### config.mk
export PLATFORM = ihp-sg13g2
export DESIGN_NAME = fetch_buffer
export DESIGN_NICKNAME = d
export VERILOG_FILES = /design/src/rtl/fetch_buffer_pkg.sv /design/src/rtl/fetch_buffer.sv
export SDC_FILE = /design/constraint.sdc
export NUM_CORES = 1
export LEC_CHECK = 0
export ABC_AREA = 1
export BUFFER_PORTS_ARGS = -buffer_cell sg13g2_buf_2
export CORE_MARGIN = 20
export CORE_UTILIZATION = 55
export CTS_CLUSTER_SIZE = 5
export DETAILED_ROUTE_END_ITERATION = 10
export PLACE_DENSITY = 0.82
export SLEW_MARGIN = 5
export SYNTH_ARGS = -nofsm -noshare
export SYNTH_HDL_FRONTEND = slang
export SYNTH_SLANG_ARGS = --single-unit
### constraint.sdc
create_clock -name CLK -period 5.75 [get_ports CLK]
set_clock_uncertainty 0.05 [all_clocks]
set_input_delay 1.725 -clock CLK [delete_from_list [all_inputs] [get_ports CLK]]
set_output_delay 1.725 -clock CLK [all_outputs]
set_load 0.01 [all_outputs]
### src/rtl/fetch_buffer_pkg.sv
// Shared CPU front-end definitions: word width, PC step, fetch buffer
// state encoding and entry payload.
package fetch_buffer_pkg;

    localparam int unsigned WORD_WIDTH   = 32;
    localparam int unsigned PC_INCREMENT = 4;

    typedef enum logic [1:0] {
        EMPTY = 2'b00,
        ONE   = 2'b01,
        FULL  = 2'b10
    } fb_state_t;

    typedef struct packed {
        logic [WORD_WIDTH-1:0] addr;
        logic [WORD_WIDTH-1:0] instr;
    } fb_entry_t;

    // Sequential PC of the instruction after pc; wraps modulo 2^32.
    function automatic logic [WORD_WIDTH-1:0] next_pc(input logic [WORD_WIDTH-1:0] pc);
        return pc + WORD_WIDTH'(PC_INCREMENT);
    endfunction

endpackage

### src/rtl/fetch_buffer.sv
// Two-entry in-order fetch buffer between ProgramCounter/ROM and decode.
// PCWrite is the input-ready, decoded from registered state only.
module fetch_buffer
    import fetch_buffer_pkg::*;
#(
    parameter int unsigned DEPTH = 2
) (
    input  logic                  CLK,
    input  logic                  Reset,
    input  logic                  inValid,
    input  logic [WORD_WIDTH:1]   currentAddress,
    input  logic [WORD_WIDTH:1]   instruction,
    output logic                  PCWrite,
    input  logic                  Flush,
    input  logic                  outReady,
    output logic                  outValid,
    output logic [WORD_WIDTH:1]   outAddress,
    output logic [WORD_WIDTH:1]   outInstruction,
    output logic [WORD_WIDTH:1]   outNextAddress
);

    localparam int unsigned PTR_W = (DEPTH > 1) ? $clog2(DEPTH) : 1;

    fb_state_t        state;
    fb_state_t        state_nxt;
    fb_entry_t        entries [DEPTH];
    fb_entry_t        head_entry;
    logic [PTR_W-1:0] head;
    logic [PTR_W-1:0] tail;
    logic             push_c;
    logic             pop_c;

    // State register; the state value doubles as the occupancy count.
    always_ff @(posedge CLK or posedge Reset) begin
        if (Reset) begin
            state <= EMPTY;
        end else begin
            state <= state_nxt;
        end
    end

    // Handshake decode and next-state; Flush overrides push and pop.
    always_comb begin
        push_c    = inValid && (state != FULL) && !Flush;
        pop_c     = (state != EMPTY) && outReady && !Flush;
        state_nxt = state;
        if (Flush) begin
            state_nxt = EMPTY;
        end else begin
            unique case (state)
                EMPTY: if (push_c) state_nxt = ONE;
                ONE: begin
                    if (push_c && !pop_c) begin
                        state_nxt = FULL;
                    end else if (pop_c && !push_c) begin
                        state_nxt = EMPTY;
                    end
                end
                FULL:  if (pop_c) state_nxt = ONE;
                default: state_nxt = EMPTY;
            endcase
        end
    end

    // Head/tail pointers wrap naturally at DEPTH = 2.
    always_ff @(posedge CLK or posedge Reset) begin
        if (Reset) begin
            head <= '0;
            tail <= '0;
        end else if (Flush) begin
            head <= '0;
            tail <= '0;
        end else begin
            if (push_c) tail <= tail + PTR_W'(1);
            if (pop_c)  head <= head + PTR_W'(1);
        end
    end

    // Entry payload needs no reset: outputs are masked while EMPTY.
    always_ff @(posedge CLK) begin
        if (push_c) begin
            entries[tail] <= {currentAddress, instruction};
        end
    end

    assign head_entry = entries[head];

    // Output decode from registered state and storage only.
    always_comb begin
        PCWrite        = (state != FULL);
        outValid       = (state != EMPTY);
        outAddress     = '0;
        outInstruction = '0;
        outNextAddress = '0;
        if (state != EMPTY) begin
            outAddress     = head_entry.addr;
            outInstruction = head_entry.instr;
            outNextAddress = next_pc(head_entry.addr);
        end
    end

endmodule

# [Yosys cells after proc, flatten, opt, wreduce, memory -nomap -nowiden]
# Memory sizes are Yosys's and may differ from the RTL's.
# Cells that the tools add are included.
[word_totals] ramBits=128 out_inout_bits=98 reg_bits=4 elab_cells=42 memories=1 input_bits=69
[memory_table] name="entries" words=2 word_bits=64 read_ports=1 rd_ports_with_merged_regs=0 write_ports=1 line="fetch_buffer.sv:26" rtl="fb_entry_t entries [DEPTH];"
[op_classes] n_eq_ne=6 n_reduce_logical=14 mux=15 n_addsub=3
[op_table] operator="two-way mux 32 bit" n=3
[op_table] operator="adder 32 x 3 -> 32 bit (second input constant)" n=1
[op_table] operator="two-way mux 2 bit" n=5
[op_table] operator="logical AND 1 bit" n=6
[op_table] operator="two-way mux 1 bit" n=6
[op_table] operator="inequality test 3 bit (second input constant)" n=2
[op_table] operator="one-hot mux 2 bit (3 select lines)" n=1
[op_table] operator="nonzero test 2 bit" n=3
[op_table] operator="inequality test 4 bit (second input constant)" n=1
[op_table] operator="zero test 1 bit" n=3
[op_table] operator="AND reduction 3 bit" n=1
[op_table] operator="adder 1 bit (second input constant)" n=2
[op_table] operator="equality test 2 x 1 -> 1 bit (second input constant)" n=1
[op_table] operator="equality test 2 bit (second input constant)" n=1
[op_table] operator="zero test 2 bit" n=1
[op_table] operator="inequality test 2 bit (second input constant)" n=1

# [Depth between registers and ports, before layout]
# Gate-level depths: netlist of run 1.
[depth] ltp_word=9 ltp_mapped=18 ltp_nobuf=16

# [Least setup slack after synthesis of run 1]
# OpenSTA, ideal clock, no wires.
[synth_path] path_type="register to output" startpoint="reg head" endpoint="out outNextAddress[31] (netlist bit)" path_buffers=3 setup_slack_ps=1726 arrival_ps=2249 stages_incl_launch_ff=19 required_time_ps=3975 path_cell_list="dfrbpq_1 > buf_16 > inv_16 > buf_16 > nand2_2 > and2_2 > nor3_2 > nand4_1 > nor3_2 > nand4_1 > nor3_2 > nand4_1 > nor3_2 > nand4_1 > buf_4 > nor3_2 > nand2_1 > nand2_1 > nor2b_2"
[synth_via] elab_chain_cells=3
[synth_lines] item="start: declaration" line="fetch_buffer.sv:28" rtl="logic [PTR_W-1:0] head;"
[synth_lines] item="start signal: assignment" line="fetch_buffer.sv:75" rtl="if (pop_c) head <= head + PTR_W'(1);"
[synth_lines] item="memory read (2 x 64 bit)"
[synth_lines] item="adder 32 x 3 -> 32 bit" line="fetch_buffer_pkg.sv:21" rtl="return pc + WORD_WIDTH'(PC_INCREMENT);"
[synth_lines] item="two-way mux 32 bit" line="fetch_buffer.sv:95" rtl="if (state != EMPTY) begin"
[synth_lines] item="end: declaration" line="fetch_buffer.sv:19" rtl="output logic [WORD_WIDTH:1] outNextAddress"
# Every way passes these cells.

# [Final worst setup path of run 1]
# Same ends and word-level chain as after synthesis.

==> run summary, run 1 <==
Status: complete, but fails checks
Failing checks: fanout limit
# port buffers: 166
Vias in the first global route: 6,373
Diode count: 0
Overall power: 3.55 mW
Final Cycle Share: 92.7%
Count of state elements after synthesis: 132
Yosys Warn Count: 1
Antenna violations before repair: 0
Core Area: 21,400 sq um
Startpoint class of the critical path: register
Crit path kind: reg -> out
Final setup viols: 0
Initial core utilization: 57.3%
Post-CTS Resized: 0
Pin count of the biggest net entering global routing: 17
IO Pins: 167
Relative slew margins: 87.0%
Root buffer cell: buf_8
Post-synthesis cell area: 12,200 sq um
Final hold violation count: 0
CTS tree: built
DR WL Metal4: 917 microns
Total GRT Usage: 9.63%
Commonest cells after routing, fill and taps aside: 186 x o21ai_1, 171 x nand2_1, 167 x buf_2, 145 x inv_1, 132 x dfrbpq_1
Global route overflow: 0
PD cells: 219 nW/um^2
Clk slew on worst S/H paths: 0.02 ns
Core Util, Final: 76.0%
H-tree Lvls: 5
Routed wire per std cell: 21.2 microns
Antenna-violating nets left: 0
Die area: 35,800 sq um
First-pass GRT wire length: 40,300 microns
RD Place Congestion: 0.531
Max FO, Critical Path: 8
1st-pass router iterations: 5
Commonest non-fill, non-tap cell in the layout: o21ai_1
DR vias: 6,375
Pins over their fanout limit: 1
Die height: 189 microns
Worst skew pair latency: 0.36 ns
Fin nets: 1,291
CP Capture Type: output port
Via density: 5.21
CTS Buf Count: 49
# rows: 38
Final min period: 5.33 ns
RSZ-0062 raised after global routing: no
TAP cells: 0
CTS Sinks: 132
Width of the chip: 189 microns
F_max: 0.188 GHz
Crit path required time: 3.97 ns
HPWL Detailed: 20,500 microns
Avg Synthesized Cell Area: 14.2 sq um
Worst min path class: reg -> reg
Area Overhead vs Synth: 32.6%
Max-slew violations: 0
Cells after Synth: 861
Detailed Route WL: 26,000 microns
Data arrival, critical path: 3.55 ns
Max cap viols: 0
Peak VDD IR: 0.00370 V
Final setup TNS: 0 ns
Clock Path Buffers: 3
Post-CTS Hold Fix Bufs: 0
Worst-margin pin slew: 0.327 ns
Sequential area share after synthesis: 52.8%
Unique masters post-synth: 24
WL Metal2: 14,400 microns
WL Metal3: 10,700 microns
Drc violations: 0
Starting DRT DRC Count: 284
Share of post-route cells with drive strength above 1: 18.6%
P_leak: 428 nW
==> kinds of logic (layout without fill, tap and decap cells) <==
logic type      Yosys count  after routing  share of synthesized area, %
xor+xnor                  1              1                         0.119
simple gates            279            279                          18.0
buf+inv                 200            436                          10.7
compound gates          248            248                          18.4
flops                   132            132                          52.8
other cells               1            128                        0.0593
==> metal layers <==
| layer | global-route usage [%] | part of all wire, % | vias up |
|---|---|---|---|
| Metal1 | - | - | 3419 |
| Metal2 | 25.1 | 55 | 2808 |
| Metal3 | 14.5 | 41 | 148 |
| Metal4 | 0.211 | 3.5 | 0 |
| Metal5 | 0 | 0 | - |
==> flip-flops by register name, summed over array words and instances (netlist names) <==
signal	flops
tail	1
state	2
entries	128
head	1
==> synth_stat cells <==
cell | count | area share [%]
nor3_2 | 5 | 0.67
nor2_1 | 47 | 2.8
tiehi | 1 | 0.059
nand2b_1 | 8 | 0.59
nand3b_1 | 1 | 0.10
dfrbpq_1 | 132 | 53
nor3_1 | 11 | 0.82
buf_16 | 2 | 0.74
o21ai_1 | 186 | 14
nor2b_1 | 11 | 0.82
nand2_2 | 4 | 0.36
nand3_1 | 4 | 0.30
nor2b_2 | 1 | 0.10
inv_1 | 141 | 6.3
buf_4 | 1 | 0.12
nand4_1 | 6 | 0.53
inv_16 | 1 | 0.28
xor2_1 | 1 | 0.12
buf_1 | 55 | 3.3
or2_1 | 1 | 0.074
nand2_1 | 171 | 10
and2_1 | 8 | 0.59
a21oi_1 | 62 | 4.6
and2_2 | 1 | 0.089
==> area by class of cell <==
cell class,count,area [sq um]
Tie cell,128,929
Clock buffer,49,1500
Inverter,142,802
Timing Repair Buffer,241,2050
Clock inverter,4,21.8
Multi-Input combinational cell,528,4460
Sequential cell,132,6470
Fill cell,1007,5130
==> where the power goes <==
group | total, mW | switching [mW] | internal [mW]
Sequential | 1.70 | 0.0938 | 1.61
Clock | 1.16 | 0.335 | 0.825
Combinational | 0.687 | 0.419 | 0.268
==> path summary, 6_finish.rpt <==
kind	startpoint	endpoint	slack, ns	depth (start not counted)
hold reg to reg	entries[1][55]	entries[1][55]	0.24	2
setup reg to reg	state[0]	entries[0][12]	3.90	11
hold / removal	entries[1][55]	entries[1][55]	0.24	2
min in group asynchronous	Reset	state[0]	1.60	2
setup / recovery	head	outNextAddress[31]	0.42	18
max in group asynchronous	Reset	head	4.03	2
==> per-stage QoR <==
step	std cells	area, sq um	setup slack [ns]	hold WS, ns
finish	1224	16200	0.422	0.235
CTS	1221	16200	0.130	0.239
floorplan	988	13200	1.73	0.216
global route	1224	16200	0.0448	0.249
global placement	1168	14700	0.746	0.227
detailed placement	1168	14700	0.561	0.231
==> what timing repair did <==
action | 4_1_cts | 5_1_grt
setup endpoints to repair | 0 | 6
setup buffers | 0 | 3
hold endpoints to repair | 0 | 0
==> critical path: stages, from the launching register on <==
cell and delay (ns):
dfrbpq_1 0.32, buf_1 0.22, buf_1 0.21, nand2_1 0.09, and2_1 0.13, nor3_2 0.15, nand4_1 0.24, nor3_2 0.16
nand4_1 0.23, nor3_2 0.17, nand4_1 0.31, nor3_2 0.20, nand4_1 0.14, buf_2 0.12, nor3_2 0.15, nand2_1 0.11
nand2_1 0.05, nor2b_2 0.10, buf_2 0.09
(Power assumes the default switching activity.)
==> run 2: changes to the inputs <==
- ABC_AREA: 1 -> 0
==> run summary, run 2 <==
Yosys Warn Count: 1 (unchanged)
Top cells by area, synth: dfrbpq_1 51%, mux2_1 21%, nand2_1 5.2%
Max cap viols: 0 (unchanged)
Die height: 192 microns (+1.4%)
Most frequent cell after synthesis: mux2_1
Startpoint class of the critical path: register
# rows: 39 (+2.6%)
Post-CTS Resized: 0 (unchanged)
Unique masters post-synth: 32 (+33%)
Area of the multi-input gates: 5610 sq um (+26%)
Clk slew on worst S/H paths: 0.02 ns (about the same)
PD cells: 200 nW/um^2 (-8.4%)
Cell taking the most area after synthesis: dfrbpq_1
Diode count: 0 (unchanged)
Slowest cell on crit path: nand4_1
Top delay family on crit path: simple AND/OR/NAND/NOR gates
Max reg flops: 128 (unchanged)
Worst-margin pin slew: 0.727 ns (+0.400 ns)
Core Area: 22,300 sq um (+4.3%)
Final setup TNS: 0 ns (unchanged)
Pin count of the biggest net entering global routing: 17 (unchanged)
RSZ-0062 raised after global routing: no
Worst-path cell chain: buf_1 -> buf_1 -> buf_1 -> nand2b_1 -> o21ai_1 -> nand4_1 -> nor4_2 -> mux2_1 -> buf_2
Fillcell total: 973 (-3.4%)
CP Capture Type: output port
Initial core utilization: 56.9% (-0.40 points)
CP max stage delay: 0.60 ns (+0.28 ns)
Crit-path most repeated cell: buf_1
HPWL Detailed: 20,700 microns (+0.88%)
Postcts setup bufs: 0 (unchanged)
TAP cells: 0 (unchanged)
Failing checks: fanout limit
Max FO, Critical Path: 8 (unchanged)
Worst skew pair latency: 0.37 ns (about the same)
Top flop regs: entries x128, state x2
F_max: 0.232 GHz (+24%)
Routed wire per std cell: 26.0 microns (+23%)
CTS tree: built
Cells after Synth: 665 (-23%)
Crit path required time: 3.97 ns (about the same)
Worst min path class: reg -> reg
Commonest cells after routing, fill and taps aside: 166 x buf_2, 147 x mux2_1, 132 x dfrbpq_1, 128 x tiehi, 91 x nand2_1
Pins over their fanout limit: 1 (unchanged)
Area Overhead vs Synth: 30.2%
Commonest non-fill, non-tap cell in the layout: buf_2
Fin nets: 1,082 (-16%)
Worst setup margin: 1.44 ns (+1.02 ns)
Overall power: 3.30 mW (-6.9%)
Final setup viols: 0 (unchanged)
CTS Sinks: 132 (unchanged)
Peak VDD IR: 0.00184 V (-50%)
Status: complete, but fails checks
Sequential area share after synthesis: 51.0% (-1.8 points)
Worst path bufs/invs: 4 (unchanged)
IO Pins: 167 (unchanged)
Width of the chip: 192 microns (+1.4%)
Antenna-violating nets left: 0 (unchanged)
Max-slew violations: 0 (unchanged)
DR vias: 5,548 (-13%)
P_leak: 486 nW (+13%)
Count of state elements after synthesis: 132 (unchanged)
Core Util, Final: 74.1% (-1.9 points)
Detailed Route WL: 26,400 microns (+1.6%)
H-tree Lvls: 5 (unchanged)
Relative slew margins: 71.0% (-16 points)
Drc violations: 0 (unchanged)
Commonest cells post-synth: 147 x mux2_1, 132 x dfrbpq_1, 91 x nand2_1
Root buffer cell: buf_8
Clock Path Buffers: 3 (unchanged)
Total GRT Usage: 9.69% (+0.063 points)
Crit path kind: reg -> out
Dpl ws: 1.84 ns (+1.28 ns)
Post-synthesis cell area: 12,700 sq um (+3.6%)
1st-pass router iterations: 4 (-1)
Top FF cell, synth: dfrbpq_1
FF+latch area: 6470 sq um (unchanged)
Final min period: 4.31 ns (-1.02 ns)
Share of post-route cells with drive strength above 1: 22.1% (+3.4 points)
Antenna violations before repair: 0 (unchanged)
Final Cycle Share: 74.9% (-18 points)
CTS Buf Count: 49 (unchanged)
RD Place Congestion: 0.558 (+5.2%)
Final hold violation count: 0 (unchanged)
# port buffers: 166 (unchanged)
Largest Register: entries
Starting DRT DRC Count: 286 (+0.70%)
Die area: 36,800 sq um (+2.8%)
Yosys top cell area share: 51.0% (-1.8 points)
First-pass GRT wire length: 40,500 microns (+0.34%)
Post-CTS Hold Fix Bufs: 0 (unchanged)
Vias in the first global route: 5,985 (-6.1%)
Global route overflow: 0 (unchanged)
Data arrival, critical path: 2.53 ns (-1.02 ns)
Via density: 5.47 (+4.9%)
Avg Synthesized Cell Area: 19.1 sq um (+34%)
==> run 2: cell types whose count changed after synthesis, moves of 20 or more <==
cell	change
buf_1	-24
and2_1	+20
nand2_1	-80
inv_1	-131
o21ai_1	-173
mux2_1	+147
==> run 2: power by group <==
part / total [mW] / internal (mW) / switching [mW]
logic: 0.484 / 0.261 / 0.223
clock network: 1.15 / 0.825 / 0.327
registers: 1.67 / 1.56 / 0.106
==> run 2: path summary, 6_finish.rpt <==
check	cells after the start	endpoint	from	slack [ns]
max in group asynchronous	2	tail	Reset	4.02
setup / recovery	9	outNextAddress[29]	head	1.44
hold / removal	1	entries[0][1]	entries[0][1]	0.26
setup reg to reg	7	entries[0][32]	state[0]	3.73
hold reg to reg	1	entries[0][1]	entries[0][1]	0.26
min in group asynchronous	2	head	Reset	1.60
==> run 2: kinds of logic after synthesis <==
kind of cell / after synthesis / share of synthesized area (%)
AND/OR/NAND/NOR: 231 / 16.2
multiplexers: 148 / 21.2
flip-flops: 132 / 51.0
AO/OA/AOI/OAI: 82 / 6.08
buffers and inverters: 64 / 4.71
XOR/XNOR: 7 / 0.801
other: 1 / 0.0572
==> run 2: final cells by class <==
class / count / area share [%]
tie: 128 / 5.63
multi-input combinational: 468 / 34.0
timing repair buffer: 224 / 11.7
clock buffer: 49 / 9.11
sequential: 132 / 39.2
clock inverter: 4 / 0.132
inverter: 10 / 0.330
==> run 2: layer usage <==
layer / routed length (microns) / vias to the layer above / global-route usage, %
Metal4: 549 / 0 / 0
Metal3: 12300 / 91 / 16.0
Metal1: - / 2969 / -
Metal2: 13600 / 2488 / 23.6
Metal5: 0 / - / 0
==> run 2: metrics by stage <==
step | instances | cell area (sq um) | hold WS [ns]
5_1_grt | 1015 | 16500 | 0.272
2_1_floorplan | 792 | 13600 | 0.247
6_report | 1015 | 16500 | 0.264
4_1_cts | 1015 | 16500 | 0.267
3_3_place_gp | 962 | 15000 | 0.258
3_5_place_dp | 962 | 15000 | 0.260
==> run 3: changes to the inputs <==
- clock period: 5.75 -> 4.5 ns (I/O delays scaled with it)
==> run summary, run 3 (synthesized netlist as in run 2, its figures left out) <==
H-tree Lvls: 5 (unchanged)
Postcts setup bufs: 0 (unchanged)
Startpoint class of the critical path: register
Area Overhead vs Synth: 30.4%
HPWL Detailed: 20,700 microns (about the same)
Detailed Route WL: 26,200 microns (-0.96%)
Relative slew margins: 69.8% (-1.2 points)
P_sw: 0.839 mW (+28%)
Metal4 Resource Use GR: 0.135% (+0.13 points)
Status: complete, but fails checks
Pins over their fanout limit: 1 (unchanged)
DR WL Metal4: 809 microns (+47%)
WL Metal3: 12,000 microns (-2.4%)
Overall power: 4.22 mW (+28%)
Max cap viols: 0 (unchanged)
Post-CTS Resized: 0 (unchanged)
Clk slew on worst S/H paths: 0.02 ns (about the same)
Diode count: 0 (unchanged)
Dpl ws: 1.07 ns (-0.777 ns)
Post-CTS Hold Fix Bufs: 0 (unchanged)
Hold Slack: 0.262 ns (-0.00156 ns)
Final hold violation count: 0 (unchanged)
Crit path launch: head
Commonest cells after routing, fill and taps aside: 168 x buf_2, 147 x mux2_1, 132 x dfrbpq_1, 128 x tiehi, 91 x nand2_1
IO Pins: 167 (unchanged)
# port buffers: 166 (unchanged)
Root buffer cell: buf_8
Largest Register: entries
Die height: 192 microns (unchanged)
Clock Path Buffers: 3 (unchanged)
Max-slew violations: 0 (unchanged)
Data arrival, critical path: 2.41 ns (-0.12 ns)
FF-to-FF End: entries[0][62]
Clock power share: 35.0% (about the same)
Total GRT Usage: 9.58% (-0.11 points)
Reg2Reg Setup Slack: 2.49 ns (-1.24 ns)
# rows: 39 (unchanged)
Worst skew pair latency: 0.36 ns (about the same)
CTS tree: built
Reg2reg start: state[0]
Drc violations: 0 (unchanged)
Fin nets: 1,085 (+0.28%)
CTS Sinks: 132 (unchanged)
Pin count of the biggest net entering global routing: 17 (unchanged)
Worst-margin pin slew: 0.757 ns (+0.0302 ns)
Final Cycle Share: 84.8%
Crit path kind: reg -> out
RD Place Congestion: 0.559 (+0.20%)
1st-pass router iterations: 4 (unchanged)
Comb pwr share: 14.6% (about the same)
DP Area: 15,000 sq um (+0.17%)
GR Util Metal2: 23.4% (-0.23 points)
Worst min path class: reg -> reg
Starting DRT DRC Count: 354 (+24%)
Final setup viols: 0 (unchanged)
Metal3 Usage GRT: 15.7% (-0.31 points)
Crit path required time: 3.10 ns (-0.87 ns)
Routed wire per std cell: 25.7 microns (-1.2%)
Design area: 16,500 sq um (+0.15%)
Peak VDD IR: 0.00293 V (+59%)
RSZ-0062 raised after global routing: no
Failing checks: fanout limit
Core Area: 22,300 sq um (unchanged)
Share of post-route cells with drive strength above 1: 22.2% (+0.13 points)
Die area: 36,800 sq um (unchanged)
F_max: 0.262 GHz
Vias in the first global route: 5,808 (-3.0%)
DR vias: 5,533 (-0.27%)
CTS Buf Count: 49 (unchanged)
P_leak: 486 nW (about the same)
Max FO, Critical Path: 7 (-1)
Switching part of the total: 19.9% (about the same)
CP endpoint: outNextAddress[29]
Worst setup margin: 0.686 ns (-0.757 ns)
GRT busiest layer: Metal2
Final min period: 3.81 ns
Antenna violations before repair: 0 (unchanged)
Worst-case reg-to-reg path depth: 7 (unchanged)
Internal Power: 3.38 mW (+28%)
Commonest non-fill, non-tap cell in the layout: buf_2
Max reg flops: 128 (unchanged)
Antenna-violating nets left: 0 (unchanged)
TAP cells: 0 (unchanged)
Via density: 5.44 (-0.56%)
Final setup TNS: 0 ns (unchanged)
CP Capture Type: output port
Sequential Power Share: 50.3% (-0.2 points)
Initial core utilization: 56.9% (unchanged)
WL Metal2: 13,300 microns (-1.7%)
First-pass GRT wire length: 39,800 microns (-1.7%)
Width of the chip: 192 microns (unchanged)
Top flop regs: entries x128, state x2
Global route overflow: 0 (unchanged)
PD cells: 255 nW/um^2 (+28%)
-- run 3: per-stage QoR --
| stage | util [%] | cells |
|---|---|---|
| after floorplan | - | 792 |
| after global placement | 67.3 | 965 |
| after detailed placement | 67.3 | 965 |
| after CTS | 74.2 | 1018 |
| after global routing | 74.2 | 1018 |
| final | 74.2 | 1018 |
-- run 3: routing by layer --
layer   up-vias  part of all wire, %
Metal5        -                0.065
Metal4        4                  3.1
Metal3      114                   46
Metal2     2431                   51
Metal1     2984                    -
-- run 3: worst min-delay path by stage --
stage,startpoint,to,slack [ns],cells past startpoint
2_1_floorplan,entries[0][56],entries[0][56],0.25,1
3_3_place_gp,entries[0][63],entries[0][63],0.26,1
3_5_place_dp,entries[1][62],entries[1][62],0.26,1
4_1_cts,entries[1][62],entries[1][62],0.27,1
5_1_grt,entries[0][18],entries[0][18],0.27,1
6_report,entries[1][62],entries[1][62],0.26,1
-- run 3: power by group through the flow --
stage,logic [mW],clock network [mW],registers [mW]
after detailed placement,0.614,0,2.14
after global routing,0.682,1.55,2.15
after CTS,0.620,1.49,2.13
final,0.618,1.48,2.13
after global placement,0.602,0,2.13
after floorplan,0.444,0,2.09
-- run 3: area by class of cell --
cell class | count | area [sq um]
clock inverter | 4 | 21.8
multi-input combinational | 468 | 5610
fill | 979 | 5750
tie | 128 | 929
timing repair buffer | 227 | 1950
clock buffer | 49 | 1500
sequential | 132 | 6470
inverter | 10 | 54.4
-- run 3: worst max-delay path, cell delays in order (launching register included) --
cell and delay [ns]:
dfrbpq_1 0.21, buf_1 0.14, buf_1 0.16, nand2b_1 0.12
o21ai_1 0.25, nand4_1 0.61, nor4_2 0.27, mux2_1 0.20
buf_2 0.08
